[src/rtl/shifter_pkg.sv]
// Shared definitions for the 4-bit shifter family and its serial deserializer.
// Provides the default word width, the direction encoding and the deserializer
// FSM state type.
package shifter_pkg;

  localparam int SHIFT_W = 4;

  localparam logic DIR_LEFT  = 1'b0;  // MSB-first stream
  localparam logic DIR_RIGHT = 1'b1;  // LSB-first stream

  typedef enum logic [1:0] {
    IDLE  = 2'd0,
    SHIFT = 2'd1,
    STALL = 2'd2
  } deser_state_t;

endpackage

[src/rtl/shift_bit_counter.sv]
// Accepted-bit counter for the deserializer. Counts up to TERM bits per word,
// strobes done combinationally on the bit that completes the word, and
// returns to zero on completion or on flush.
module shift_bit_counter #(
  parameter int TERM = 4
) (
  input  logic clk,
  input  logic rst_n,
  input  logic inc,
  input  logic clr,
  output logic done
);

  localparam int CW = $clog2(TERM + 1);
  localparam logic [CW-1:0] LAST = CW'(TERM - 1);

  logic [CW-1:0] cnt;

  assign done = inc && (cnt == LAST);

  // Bit count: flush and word completion both restart the count at zero
  always_ff @(posedge clk or negedge rst_n) begin
    if (!rst_n) begin
      cnt <= '0;
    end else if (clr || done) begin
      cnt <= '0;
    end else if (inc) begin
      cnt <= cnt + CW'(1);
    end
  end

endmodule

[src/rtl/shift_deserializer.sv]
// Serial-to-parallel deserializer, receive side of the left/right shifter.
// Rebuilds WIDTH-bit words from a serial stream, MSB-first (d=0) or LSB-first
// (d=1), with the direction latched on each word's first bit.
// Optional build macro SHIFT_DESER_PARITY_EN: each word carries a trailing
// even-parity bit and a perr output flags a parity mismatch alongside o.
module shift_deserializer
  import shifter_pkg::*;
#(
  parameter int WIDTH = SHIFT_W
) (
  input  logic             clk,
  input  logic             rst_n,
  input  logic             sin,
  input  logic             sin_valid,
  output logic             sin_ready,
  input  logic             d,
  input  logic             flush,
  output logic [WIDTH-1:0] o,
  output logic             o_valid,
  input  logic             o_ready
`ifdef SHIFT_DESER_PARITY_EN
  ,
  output logic             perr
`endif
);

`ifdef SHIFT_DESER_PARITY_EN
  localparam int TERM = WIDTH + 1;
`else
  localparam int TERM = WIDTH;
`endif

  deser_state_t     state;
  logic [WIDTH-1:0] sr;
  logic [WIDTH-1:0] sr_next;
  logic [WIDTH-1:0] word;
  logic             dir_q;
  logic             dir_eff;
  logic             accept;
  logic             take;
  logic             word_done;
  logic             out_free;
  logic             shift_en;

  // In STALL the held word blocks further input; no path from o_ready
  assign sin_ready = (state != STALL);
  assign accept    = sin_valid && sin_ready;
  // A flush in the same cycle drops the incoming bit
  assign take      = accept && !flush;
  assign out_free  = !o_valid || o_ready;
  // The first bit of a word uses the live d; later bits use the latched one
  assign dir_eff   = (state == IDLE) ? d : dir_q;
  assign sr_next   = dir_eff ? {sin, sr[WIDTH-1:1]} : {sr[WIDTH-2:0], sin};

`ifdef SHIFT_DESER_PARITY_EN
  logic word_perr;
  logic perr_hold;

  // The parity bit closes the word but is never shifted into sr
  assign shift_en  = take && !word_done;
  assign word      = sr;
  assign word_perr = ^{sr, sin};
`else
  assign shift_en  = take;
  assign word      = sr_next;
`endif

  shift_bit_counter #(
    .TERM (TERM)
  ) u_cnt (
    .clk   (clk),
    .rst_n (rst_n),
    .inc   (take),
    .clr   (flush),
    .done  (word_done)
  );

  // FSM, shift register, latched direction and output register
  always_ff @(posedge clk or negedge rst_n) begin
    if (!rst_n) begin
      state   <= IDLE;
      sr      <= '0;
      dir_q   <= DIR_LEFT;
      o       <= '0;
      o_valid <= 1'b0;
    end else begin
      if (o_valid && o_ready) begin
        o_valid <= 1'b0;
      end
      if (flush) begin
        sr    <= '0;
        state <= IDLE;
      end else begin
        if (shift_en) begin
          sr <= sr_next;
        end
        if (take && (state == IDLE)) begin
          dir_q <= d;
        end
        case (state)
          IDLE, SHIFT: begin
            if (word_done) begin
              if (out_free) begin
                o       <= word;
                o_valid <= 1'b1;
                state   <= IDLE;
              end else begin
                state   <= STALL;
              end
            end else if (take) begin
              state <= SHIFT;
            end
          end
          STALL: begin
            if (o_valid && o_ready) begin
              o       <= sr;
              o_valid <= 1'b1;
              state   <= IDLE;
            end
          end
          default: state <= IDLE;
        endcase
      end
    end
  end

`ifdef SHIFT_DESER_PARITY_EN
  // Parity flag travels with the word: loaded with o, parked while stalled
  always_ff @(posedge clk or negedge rst_n) begin
    if (!rst_n) begin
      perr      <= 1'b0;
      perr_hold <= 1'b0;
    end else if (!flush) begin
      if (word_done) begin
        if (out_free) begin
          perr <= word_perr;
        end else begin
          perr_hold <= word_perr;
        end
      end else if ((state == STALL) && o_valid && o_ready) begin
        perr <= perr_hold;
      end
    end
  end
`endif

endmodule

[config.mk]
export PLATFORM = ihp-sg13g2
export DESIGN_NAME = shift_deserializer
export DESIGN_NICKNAME = d
export VERILOG_FILES = /design/src/rtl/shifter_pkg.sv /design/src/rtl/shift_bit_counter.sv /design/src/rtl/shift_deserializer.sv
export SDC_FILE = /design/constraint.sdc
export NUM_CORES = 1
export LEC_CHECK = 0
export BUFFER_PORTS_ARGS = -buffer_cell sg13g2_buf_2
export CORE_AREA = 20 20 83 86
export CTS_CLUSTER_SIZE = 6
export DETAILED_ROUTE_END_ITERATION = 16
export DIE_AREA = 0 0 103 106
export GPL_TIMING_DRIVEN = 0
export SKIP_CTS_REPAIR_TIMING = 1
export SLEW_MARGIN = 10
export SYNTH_ARGS = -nofsm -noshare
export SYNTH_HDL_FRONTEND = slang
export SYNTH_HIERARCHICAL = 1
export SYNTH_SLANG_ARGS = --single-unit
[constraint.sdc]
create_clock -name clk -period 1.4 [get_ports clk]
set_input_delay 0.07 -clock clk [delete_from_list [all_inputs] [get_ports clk]]
set_output_delay 0.07 -clock clk [all_outputs]
set_load 0.05 [all_outputs]
==> results of run 1 <==
## synth_stat cells (all sizes together)
| library cell | number |
|---|---|
| nor2 | 18 |
| dfrbpq | 15 |
| mux2 | 15 |
| nor2b | 6 |
| nor3 | 4 |
| and2 | 3 |
| nand2 | 2 |
| nand2b | 2 |
| a21oi | 1 |
| a22oi | 1 |
| buf | 1 |
| inv | 1 |
| nand3 | 1 |
| nor4 | 1 |
| o21ai | 1 |
| xnor2 | 1 |
## path summary, 6_finish.rpt
kind | startpoint | end
max in group asynchronous | rst_n | dir_q$_DFFE_PN0P_
max | state[1]$_DFFE_PN0P_ | o[1]$_DFFE_PN0P_
min | flush | u_cnt/cnt[0]$_DFFE_PN0P_
min reg2reg | state[1]$_DFFE_PN0P_ | state[0]$_DFFE_PN0P_
min in group asynchronous | rst_n | o[0]$_DFFE_PN0P_
max reg2reg | state[1]$_DFFE_PN0P_ | o[1]$_DFFE_PN0P_
## report_power, final
part,internal (mW),switching (mW),total (mW)
sequential,0.602,0.00931,0.612
combinational,0.0419,0.0360,0.0779
clock,0.0727,0.0968,0.170
## registers in the layout (all words and copies together), names as in the netlist
| name | cells |
|---|---|
| o_valid | 1 |
| state | 2 |
| o | 4 |
| sr | 4 |
| u_cnt/cnt | 3 |
| dir_q | 1 |
## routing by layer
| metal | track usage | vias up |
|---|---|---|
| Metal5 | 0 | - |
| Metal4 | 0 | 0 |
| Metal3 | 0.0553 | 8 |
| Metal2 | 0.0722 | 223 |
| Metal1 | - | 304 |
## critical path, stage by stage, from the launching register on
cell      delay (ps)
dfrbpq_1         210
nor2b_1          120
nor2_2            80
nand3_1          120
nor2_2            90
nor2b_2          130
a22oi_1          100
nor2_2           150
mux2_1           190
## cells in the final DEF, fill, tap and decap left out, drive strengths merged
| cell type | instances |
|---|---|
| nor2 | 18 |
| and2 | 3 |
| xnor2 | 1 |
| a22oi | 1 |
| a21oi | 1 |
| nor2b | 6 |
| nand2b | 2 |
| nand2 | 2 |
| o21ai | 1 |
| mux2 | 15 |
| nor3 | 4 |
| dfrbpq | 15 |
| inv | 2 |
| buf | 23 |
| nor4 | 1 |
| nand3 | 1 |
## metrics by stage
step	cells	utilization	instance area, um^2	worst slack, ps
floorplan	73	-	1380	69.0
global placement	85	0.393	1480	-271
detailed placement	88	0.399	1510	-348
CTS	94	0.413	1560	-161
global route	96	0.421	1590	-9.81
finish	96	0.421	1590	91.4
## logic make-up after synthesis
group / Yosys count
AND/OR/NAND/NOR: 37
buffers and inverters: 2
flip-flops: 15
multiplexers: 15
AO/OA/AOI/OAI: 3
XOR/XNOR: 1
## area by class of cell
cell class,instances,area (um^2),area share
repair buffers,17,147,0.0926
clock inverters,1,5.44,0.00343
inverters,1,7.26,0.00457
clock buffers,5,45.4,0.0286
plain buffers,1,7.26,0.00457
multi-input cells,56,640,0.403
flip-flops and latches,15,735,0.463
==> metrics.yaml, run 1 <==
grt:
  grt_util_all_layers: 0.0313
  grt_first_pass_wirelength_um: 3520
  grt_antenna_before_repair: 0
  maximum_number_of_pins_on_one_net_before_global_route_repair: 9
  first_global_vias: 580
  overflow: 0
synthesis:
  synth.ff_latch_count: 15
  synth_top_cells_by_area: "dfrbpq_1, mux2_1, nor2_1, nor2b_1, nor3_1"
  synth_compound_gate_area_share: 0.0211
  postSynthCellCount: 73
  synth_simple_gate_area_frac: 0.224
  synthesis.nets: 80
  synth_top_area_share: 0.534
  yosysUniqueCellTypes: 19
  yosys-mux-area-fraction: 0.199
  synth_xor_xnor_area_share: 0.0106
  syn_area_per_cell_um2: 18.8
  synth_seq_area_share: 0.534
  synth_area_leader_cell: "dfrbpq_1"
  yosys_warnings: 4
  combinational_family_with_the_most_area_after_synthesis: "simple AND/OR/NAND/NOR gates"
  post_synth_instance_area_um2: 1380
floorplan:
  num_rows: 16
  coreArea_um2: 3770
  ios: 13
  initial_core_util: 0.364
  number_of_well_taps: 0
  fp.dieArea_um2: 10900
  horizontal_die_dimension_um: 103
  die_h_um: 106
route:
  detail_route.first_pass.iterations: 4
  vias_per_std_cell: 5.57
  route.detailed.drc: 0
  final_antenna_net_count: 0
  dr_wl_metal3_um: 1080
  vias: 535
  metal4_length_um: 47
  detail_route.wirelength_um: 2160
  top_layer: "Metal4"
  drt_iter0_drc: 36
  metal2_routed_length_um: 1030
  wl_per_cell_um: 22.5
power_and_ir_drop:
  ir_worst_vdd_mv: 3.69
  total_power_uw: 859
  p_per_area_nw_per_um2: 541
  p_leak_nw: 141
worst_setup_path:
  reg2reg_setup_slack_ps: 90
  start_kind: "register"
  critPathArrivalTime_ps: 1370
  cp_data_required_time_ps: 1460
  reg2reg_depth: 8
  critPathKind: "register to register"
  setup.worst_path.end_class: "register"
  worst-path-max-fanout: 4
job:
  max_cap_viol_count: 0
placed_design:
  buffer_ports.inserted: 12
  globalplace.congestion: 0.499
  dp_hpwl_um: 1700
layout:
  final_nets: 104
  antenna_diode_count: 0
  growth_of_design_area_from_synthesis_to_finish_pct: 15.4
  fraction_of_layout_cells_with_a_size_suffix_above_1: 0.271
  num-fill-cells: 243
sta:
  timing.final.setup_violations: 0
  period_minus_slack_ps: 1310
  final-max-slew-violation-count: 0
  timing.final.hold_violations: 0
  tns_ps: 0
  fin_skew_ps: 9.38
  fin_worst_hold_slack_ps: 32.9
  worst_slew_margin_relative_to_its_limit: 0.908
  timing_worst_slew_pin_value_ps: 231
  fmaxAchievable_mhz: 764
  drv_fanout: 0
  timing.final.crit_share: 0.935
outcome:
  outcome: "completed"
min_path:
  whs_path_depth: 2
  worstHoldPathType: "primary input to register"
clocking:
  numClockSinks: 15
  longest_clk_path_bufs: 2
  clock_input_transition_at_the_sequential_cells_of_the_worst_setup_and_hold_paths_ps: 50
  number_of_buffers_created_by_cts: 5
  htree_num_levels: 2
  tritoncts: "done"
  clockRootBuffer: "buf_2"
  clkLatencyLatePin_ps: 180
No activity file was read; power rests on OpenSTA's default activity.
==> run 2, diff against run 1 <==
ABC_AREA = 1   (was unset)
==> metrics.yaml, run 2 <==
route:
  final_antenna_net_count: 0
  route.detailed.drc: 0
  vias: 738
  vias_per_std_cell: 5.43
  drt_iter0_drc: 52
  detail_route.wirelength_um: 2560
  wl_per_cell_um: 18.8
  detail_route.first_pass.iterations: 4
sta:
  timing.final.setup_violations: 0
  layout_setup_ws_ps: 101
  fin_skew_ps: 1.92
  timing.final.hold_violations: 0
  period_minus_slack_ps: 1300
  worst_slew_margin_relative_to_its_limit: 0.914
  final-max-slew-violation-count: 0
  fmaxAchievable_mhz: 770
  tns_ps: 0
  drv_fanout: 0
  timing_worst_slew_pin_value_ps: 215
  timing.final.crit_share: 0.928
  fin_worst_hold_slack_ps: 45.9
synthesis:
  yosysUniqueCellTypes: 17
  synth_top_area_share: 0.480
  synth_top_cells_by_area: "dfrbpq_1, nand2_1, nand3_1, nor2_2, nand2_2"
  syn_area_per_cell_um2: 14.0
  yosys_most_used_dff: "dfrbpq_1"
  synthMostInstantiatedCell: "nand2_1"
  postSynthCellCount: 109
  synth_seq_area_share: 0.480
  post_synth_instance_area_um2: 1530
  synthesis.nets: 116
  synth_area_leader_cell: "dfrbpq_1"
  yosys_warnings: 4
  synthTopCellsByCount: "nand2_1, dfrbpq_1, nand3_1"
  synth.ff_latch_count: 15
worst_setup_path:
  r2r_end: "o[2]$_DFFE_PN0P_"
  reg2reg_setup_slack_ps: 100
  setup.worst_path.end_class: "register"
  critical_path.max_stage_delay_ps: 210
  critPathArrivalTime_ps: 1370
  critPathKind: "register to register"
  start_kind: "register"
  cp_data_required_time_ps: 1470
  rr_startpoint: "state[1]$_DFFE_PN0P_"
  crit_slowest_cell: "dfrbpq_2"
  series_of_cell_instances_along_the_critical_path: "inv_4 -> nor2_2 -> inv_2 -> and3_1 -> buf_8 -> nand3_1 -> nor2_2 -> nand2_2 -> nand2_2 -> nand3_1 -> buf_8 -> nor2_2 -> nand2_2 -> nand2_1"
  worst-path-max-fanout: 8
  reg2reg_depth: 14
floorplan:
  horizontal_die_dimension_um: 103
  coreArea_um2: 3770
  ios: 13
  num_rows: 16
  number_of_well_taps: 0
  initial_core_util: 0.405
  die_h_um: 106
  fp.dieArea_um2: 10900
layout:
  growth_of_design_area_from_synthesis_to_finish_pct: 17.6
  antenna_diode_count: 0
  layout_commonest_cell: "nand2_1"
  final_nets: 144
  fraction_of_layout_cells_with_a_size_suffix_above_1: 0.316
  num-fill-cells: 243
  top_regs: "o (4), sr (4), u_cnt/cnt (3)"
  layout_common_cells: "nand2_1, buf_2, dfrbpq_1"
placed_design:
  globalplace.congestion: 0.473
  buffer_ports.inserted: 12
  place_worst_setup_slack_ps: 18.0
  dp_hpwl_um: 2020
power_and_ir_drop:
  switchingPower_uw: 148
  p_per_area_nw_per_um2: 469
  ir_worst_vdd_mv: 4.77
  p_leak_nw: 129
  power_frac_seq: 0.716
  cell_internal_pwr_uw: 696
  power.share.switching: 0.175
  power.combinational.fraction: 0.088
  power.share.clock: 0.196
clocking:
  number_of_buffers_created_by_cts: 5
  htree_num_levels: 2
  tritoncts: "done"
  clock_input_transition_at_the_sequential_cells_of_the_worst_setup_and_hold_paths_ps: 50
  numClockSinks: 15
  longest_clk_path_bufs: 2
  clkLatencyLatePin_ps: 180
  clockRootBuffer: "buf_2"
grt:
  maximum_number_of_pins_on_one_net_before_global_route_repair: 9
  grt_first_pass_wirelength_um: 4130
  first_global_vias: 736
  overflow: 0
  grt_antenna_before_repair: 0
  grt_util_all_layers: 0.0359
job:
  max_cap_viol_count: 0
outcome:
  outcome: "completed"
min_path:
  worstHoldPathType: "primary input to register"
  start_point_of_the_worst_hold_path: "flush"
  whs_path_depth: 2
  min_delay_worst_endpoint: "u_cnt/cnt[0]$_DFFE_PN0P_"
==> run 2: changes by cell type after synthesis, sizes merged, moves of 2 or more <==
cell	change
and2	-3
buf	+2
inv	+7
mux2	-15
nand2	+45
nand3	+11
nor2	-5
nor2b	-4
nor3	-3
==> run 2: cell families after synthesis <==
| logic type | Yosys count | share of synthesized area |
|---|---|---|
| flops | 15 | 0.480 |
| compound gates | 4 | 0.0284 |
| buf+inv | 11 | 0.0652 |
| simple gates | 79 | 0.426 |
==> run 2: per-stage QoR <==
stage | cell area (um^2) | power [mW] | std cells | utilization
finish | 1800 | 0.844 | 136 | 0.476
global route | 1800 | 0.881 | 136 | 0.476
CTS | 1710 | 0.847 | 130 | 0.453
detailed placement | 1660 | 0.683 | 124 | 0.440
global placement | 1640 | 0.679 | 121 | 0.434
floorplan | 1530 | 0.655 | 109 | -
==> run 2: worst max-delay path, delay by kind of cell, from the launching register on <==
kind,cells,cell delay (ps)
buffers and inverters,4,270
DFF,1,210
and+or+nand+nor,10,720
==> run 2: power groups by stage <==
stage / clock network [mW] / logic [mW] / registers (mW)
finish: 0.166 / 0.0740 / 0.604
global route: 0.194 / 0.0823 / 0.604
CTS: 0.171 / 0.0720 / 0.603
detailed placement: 0 / 0.0717 / 0.611
global placement: 0 / 0.0687 / 0.610
floorplan: 0 / 0.0362 / 0.619
==> run 2: routing by layer <==
layer   global-route usage  up-vias  wire length, um
Metal3              0.0533       14              991
Metal5                   0        -                0
Metal1                   -      409                -
Metal4                   0        0               81
Metal2              0.0970      315             1480
==> run 2: final cells by class <==
| class | count | area, um^2 | share of cell area |
|---|---|---|---|
| Clock buffer | 5 | 45.4 | 0.0252 |
| Multi-Input combinational cell | 83 | 717 | 0.399 |
| Timing Repair Buffer | 21 | 174 | 0.0969 |
| Sequential cell | 15 | 738 | 0.411 |
| Buffer | 3 | 61.7 | 0.0343 |
| Clock inverter | 1 | 5.44 | 0.00303 |
| Inverter | 8 | 56.2 | 0.0313 |
==> run 2: worst max path at each step <==
stage | cells past startpoint | from | slack, ps | to
final | 14 | state[1]$_DFFE_PN0P_ | 100 | o[2]$_DFFE_PN0P_
after global placement | 13 | state[0]$_DFFE_PN0P_ | 20 | o[0]$_DFFE_PN0P_
after CTS | 13 | state[0]$_DFFE_PN0P_ | -20 | o[0]$_DFFE_PN0P_
after detailed placement | 14 | state[1]$_DFFE_PN0P_ | 20 | o[3]$_DFFE_PN0P_
after floorplan | 13 | state[0]$_DFFE_PN0P_ | 170 | o[0]$_DFFE_PN0P_
after global routing | 14 | state[1]$_DFFE_PN0P_ | -20 | o[2]$_DFFE_PN0P_
==> run 3, diff against run 2 <==
CELL_PAD_IN_SITES_DETAIL_PLACEMENT = 1   (was unset)
CELL_PAD_IN_SITES_GLOBAL_PLACEMENT = 1   (was unset)
CORE_AREA = unset   (was 20 20 83 86)
CORE_MARGIN = 20   (was unset)
CORE_UTILIZATION = 39   (was unset)
DIE_AREA = unset   (was 0 0 103 106)
PLACE_DENSITY_LB_ADDON = 0.1   (was unset)
==> metrics.yaml, run 3 (synthesized netlist as in run 2, its figures left out) <==
clocking:
  tritoncts: "done"
  longest_clk_path_bufs: 2
  clkLatencyLatePin_ps: 190
  number_of_buffers_created_by_cts: 5
  htree_num_levels: 2
  clockRootBuffer: "buf_2"
  numClockSinks: 15
  clock_input_transition_at_the_sequential_cells_of_the_worst_setup_and_hold_paths_ps: 50
sta:
  final-max-slew-violation-count: 0
  fin_worst_hold_slack_ps: 54.6
  fin_skew_ps: 3.62
  timing.final.setup_violations: 0
  timing.final.crit_share: 0.932
  timing_worst_slew_pin_value_ps: 223
  period_minus_slack_ps: 1300
  fmaxAchievable_mhz: 766
  timing.final.hold_violations: 0
  worst_slew_margin_relative_to_its_limit: 0.911
  drv_fanout: 0
power_and_ir_drop:
  ir_worst_vdd_mv: 2.71
  p_per_area_nw_per_um2: 467
  total_power_uw: 853
  p_leak_nw: 101
grt:
  grt_antenna_before_repair: 0
  overflow: 0
  first_global_vias: 777
  maximum_number_of_pins_on_one_net_before_global_route_repair: 9
  grt_first_pass_wirelength_um: 4420
  grt_util_all_layers: 0.0388
worst_setup_path:
  crit_slowest_cell: "dfrbpq_2"
  path_common_cell: "buf_1"
  critical_path.max_stage_delay_ps: 210
  series_of_cell_instances_along_the_critical_path: "buf_1 -> buf_1 -> buf_1 -> buf_1 -> buf_1 -> buf_1 -> buf_1 -> nor2_2 -> nand2_2 -> nand2_2 -> nand2_1 -> nand3_1 -> nand2_1 -> nand2_1"
  worst-path-max-fanout: 5
  cp_data_required_time_ps: 1470
  cp.buffers_inverters: 7
  critPathKind: "register to register"
  worst_path_dominant_cell_family: "buffers and inverters"
  start_kind: "register"
  critPathArrivalTime_ps: 1380
  setup.worst_path.end_class: "register"
layout:
  layout_commonest_cell: "nand2_1"
  growth_of_design_area_from_synthesis_to_finish_pct: 19.3
  final_cells: 143
  num-fill-cells: 265
  final_nets: 151
  regArea_um2: 738
  multi_input_combinational_cell_area_um2: 702
  antenna_diode_count: 0
  top_regs: "o (4), sr (4), u_cnt/cnt (3)"
  fraction_of_layout_cells_with_a_size_suffix_above_1: 0.273
  layout_common_cells: "nand2_1, buf_2, buf_1"
  layout.cell_area.non_filler_um2: 1830
route:
  route.detailed.drc: 0
  drt_iter0_drc: 21
  wl_per_cell_um: 20.5
  detail_route.first_pass.iterations: 3
  detail_route.wirelength_um: 2940
  vias_per_std_cell: 5.48
  vias: 783
  final_antenna_net_count: 0
floorplan:
  horizontal_die_dimension_um: 103
  number_of_well_taps: 0
  ios: 13
  initial_core_util: 0.432
  die_h_um: 103
  coreArea_um2: 3540
  num_rows: 15
  fp.dieArea_um2: 10500
placed_design:
  globalplace.congestion: 0.453
  placed_cell_area_um2: 1660
  placed_instances: 124
  dp_hpwl_um: 2090
  buffer_ports.inserted: 12
min_path:
  worstHoldPathType: "primary input to register"
outcome:
  outcome: "completed"
job:
  max_cap_viol_count: 0
## run 3: worst register-to-register path, stage delays in order, from the launching register on
cell	delay, ps
dfrbpq_2	210
buf_1	80
buf_1	70
buf_1	60
buf_1	70
buf_1	70
buf_1	70
buf_1	90
nor2_2	90
nand2_2	100
nand2_2	70
nand2_1	70
nand3_1	60
nand2_1	50
nand2_1	30
## run 3: path summary, 6_finish.rpt
kind	start	endpoint	slack, ps	cells after the start
worst min register to register	u_cnt/cnt[2]$_DFFE_PN0P_	u_cnt/cnt[2]$_DFFE_PN0P_	290	1
worst min-delay path	flush	u_cnt/cnt[0]$_DFFE_PN0P_	50	2
worst max-delay path	state[1]$_DFFE_PN0P_	o[2]$_DFFE_PN0P_	100	14
max in group asynchronous	rst_n	dir_q$_DFFE_PN0P_	1060	2
worst max register to register	state[1]$_DFFE_PN0P_	o[2]$_DFFE_PN0P_	100	14
min in group asynchronous	rst_n	state[1]$_DFFE_PN0P_	290	2
## run 3: per-layer routing
| layer | track usage | wire, um | part of all wire | up-vias |
|---|---|---|---|---|
| Metal5 | 0 | 0 | 0 | - |
| Metal3 | 0.0661 | 1290 | 0.44 | 8 |
| Metal1 | - | - | - | 420 |
| Metal4 | 0 | 39 | 0.013 | 0 |
| Metal2 | 0.0924 | 1610 | 0.55 | 355 |
## run 3: final cells by class
type | instances | area share
flip-flops and latches | 15 | 0.405
inverters | 8 | 0.0308
clock inverters | 1 | 0.00298
clock buffers | 5 | 0.0249
repair buffers | 28 | 0.123
plain buffers | 3 | 0.0288
multi-input cells | 83 | 0.385
## run 3: power by group
group / switching, mW / internal [mW]
Clock: 0.0995 / 0.0727
Combinational: 0.0487 / 0.0289
Sequential: 0.00769 / 0.595
Total: 0.156 / 0.697
## run 3: metrics by stage
stage	setup TNS [ps]	worst slack [ps]	util
floorplan	0	167	-
finish	0	95.2	0.516
global route	-3.65	-3.65	0.516
CTS	-72.8	-20.4	0.484
detailed placement	0	5.73	0.469
global placement	0	6.78	0.463
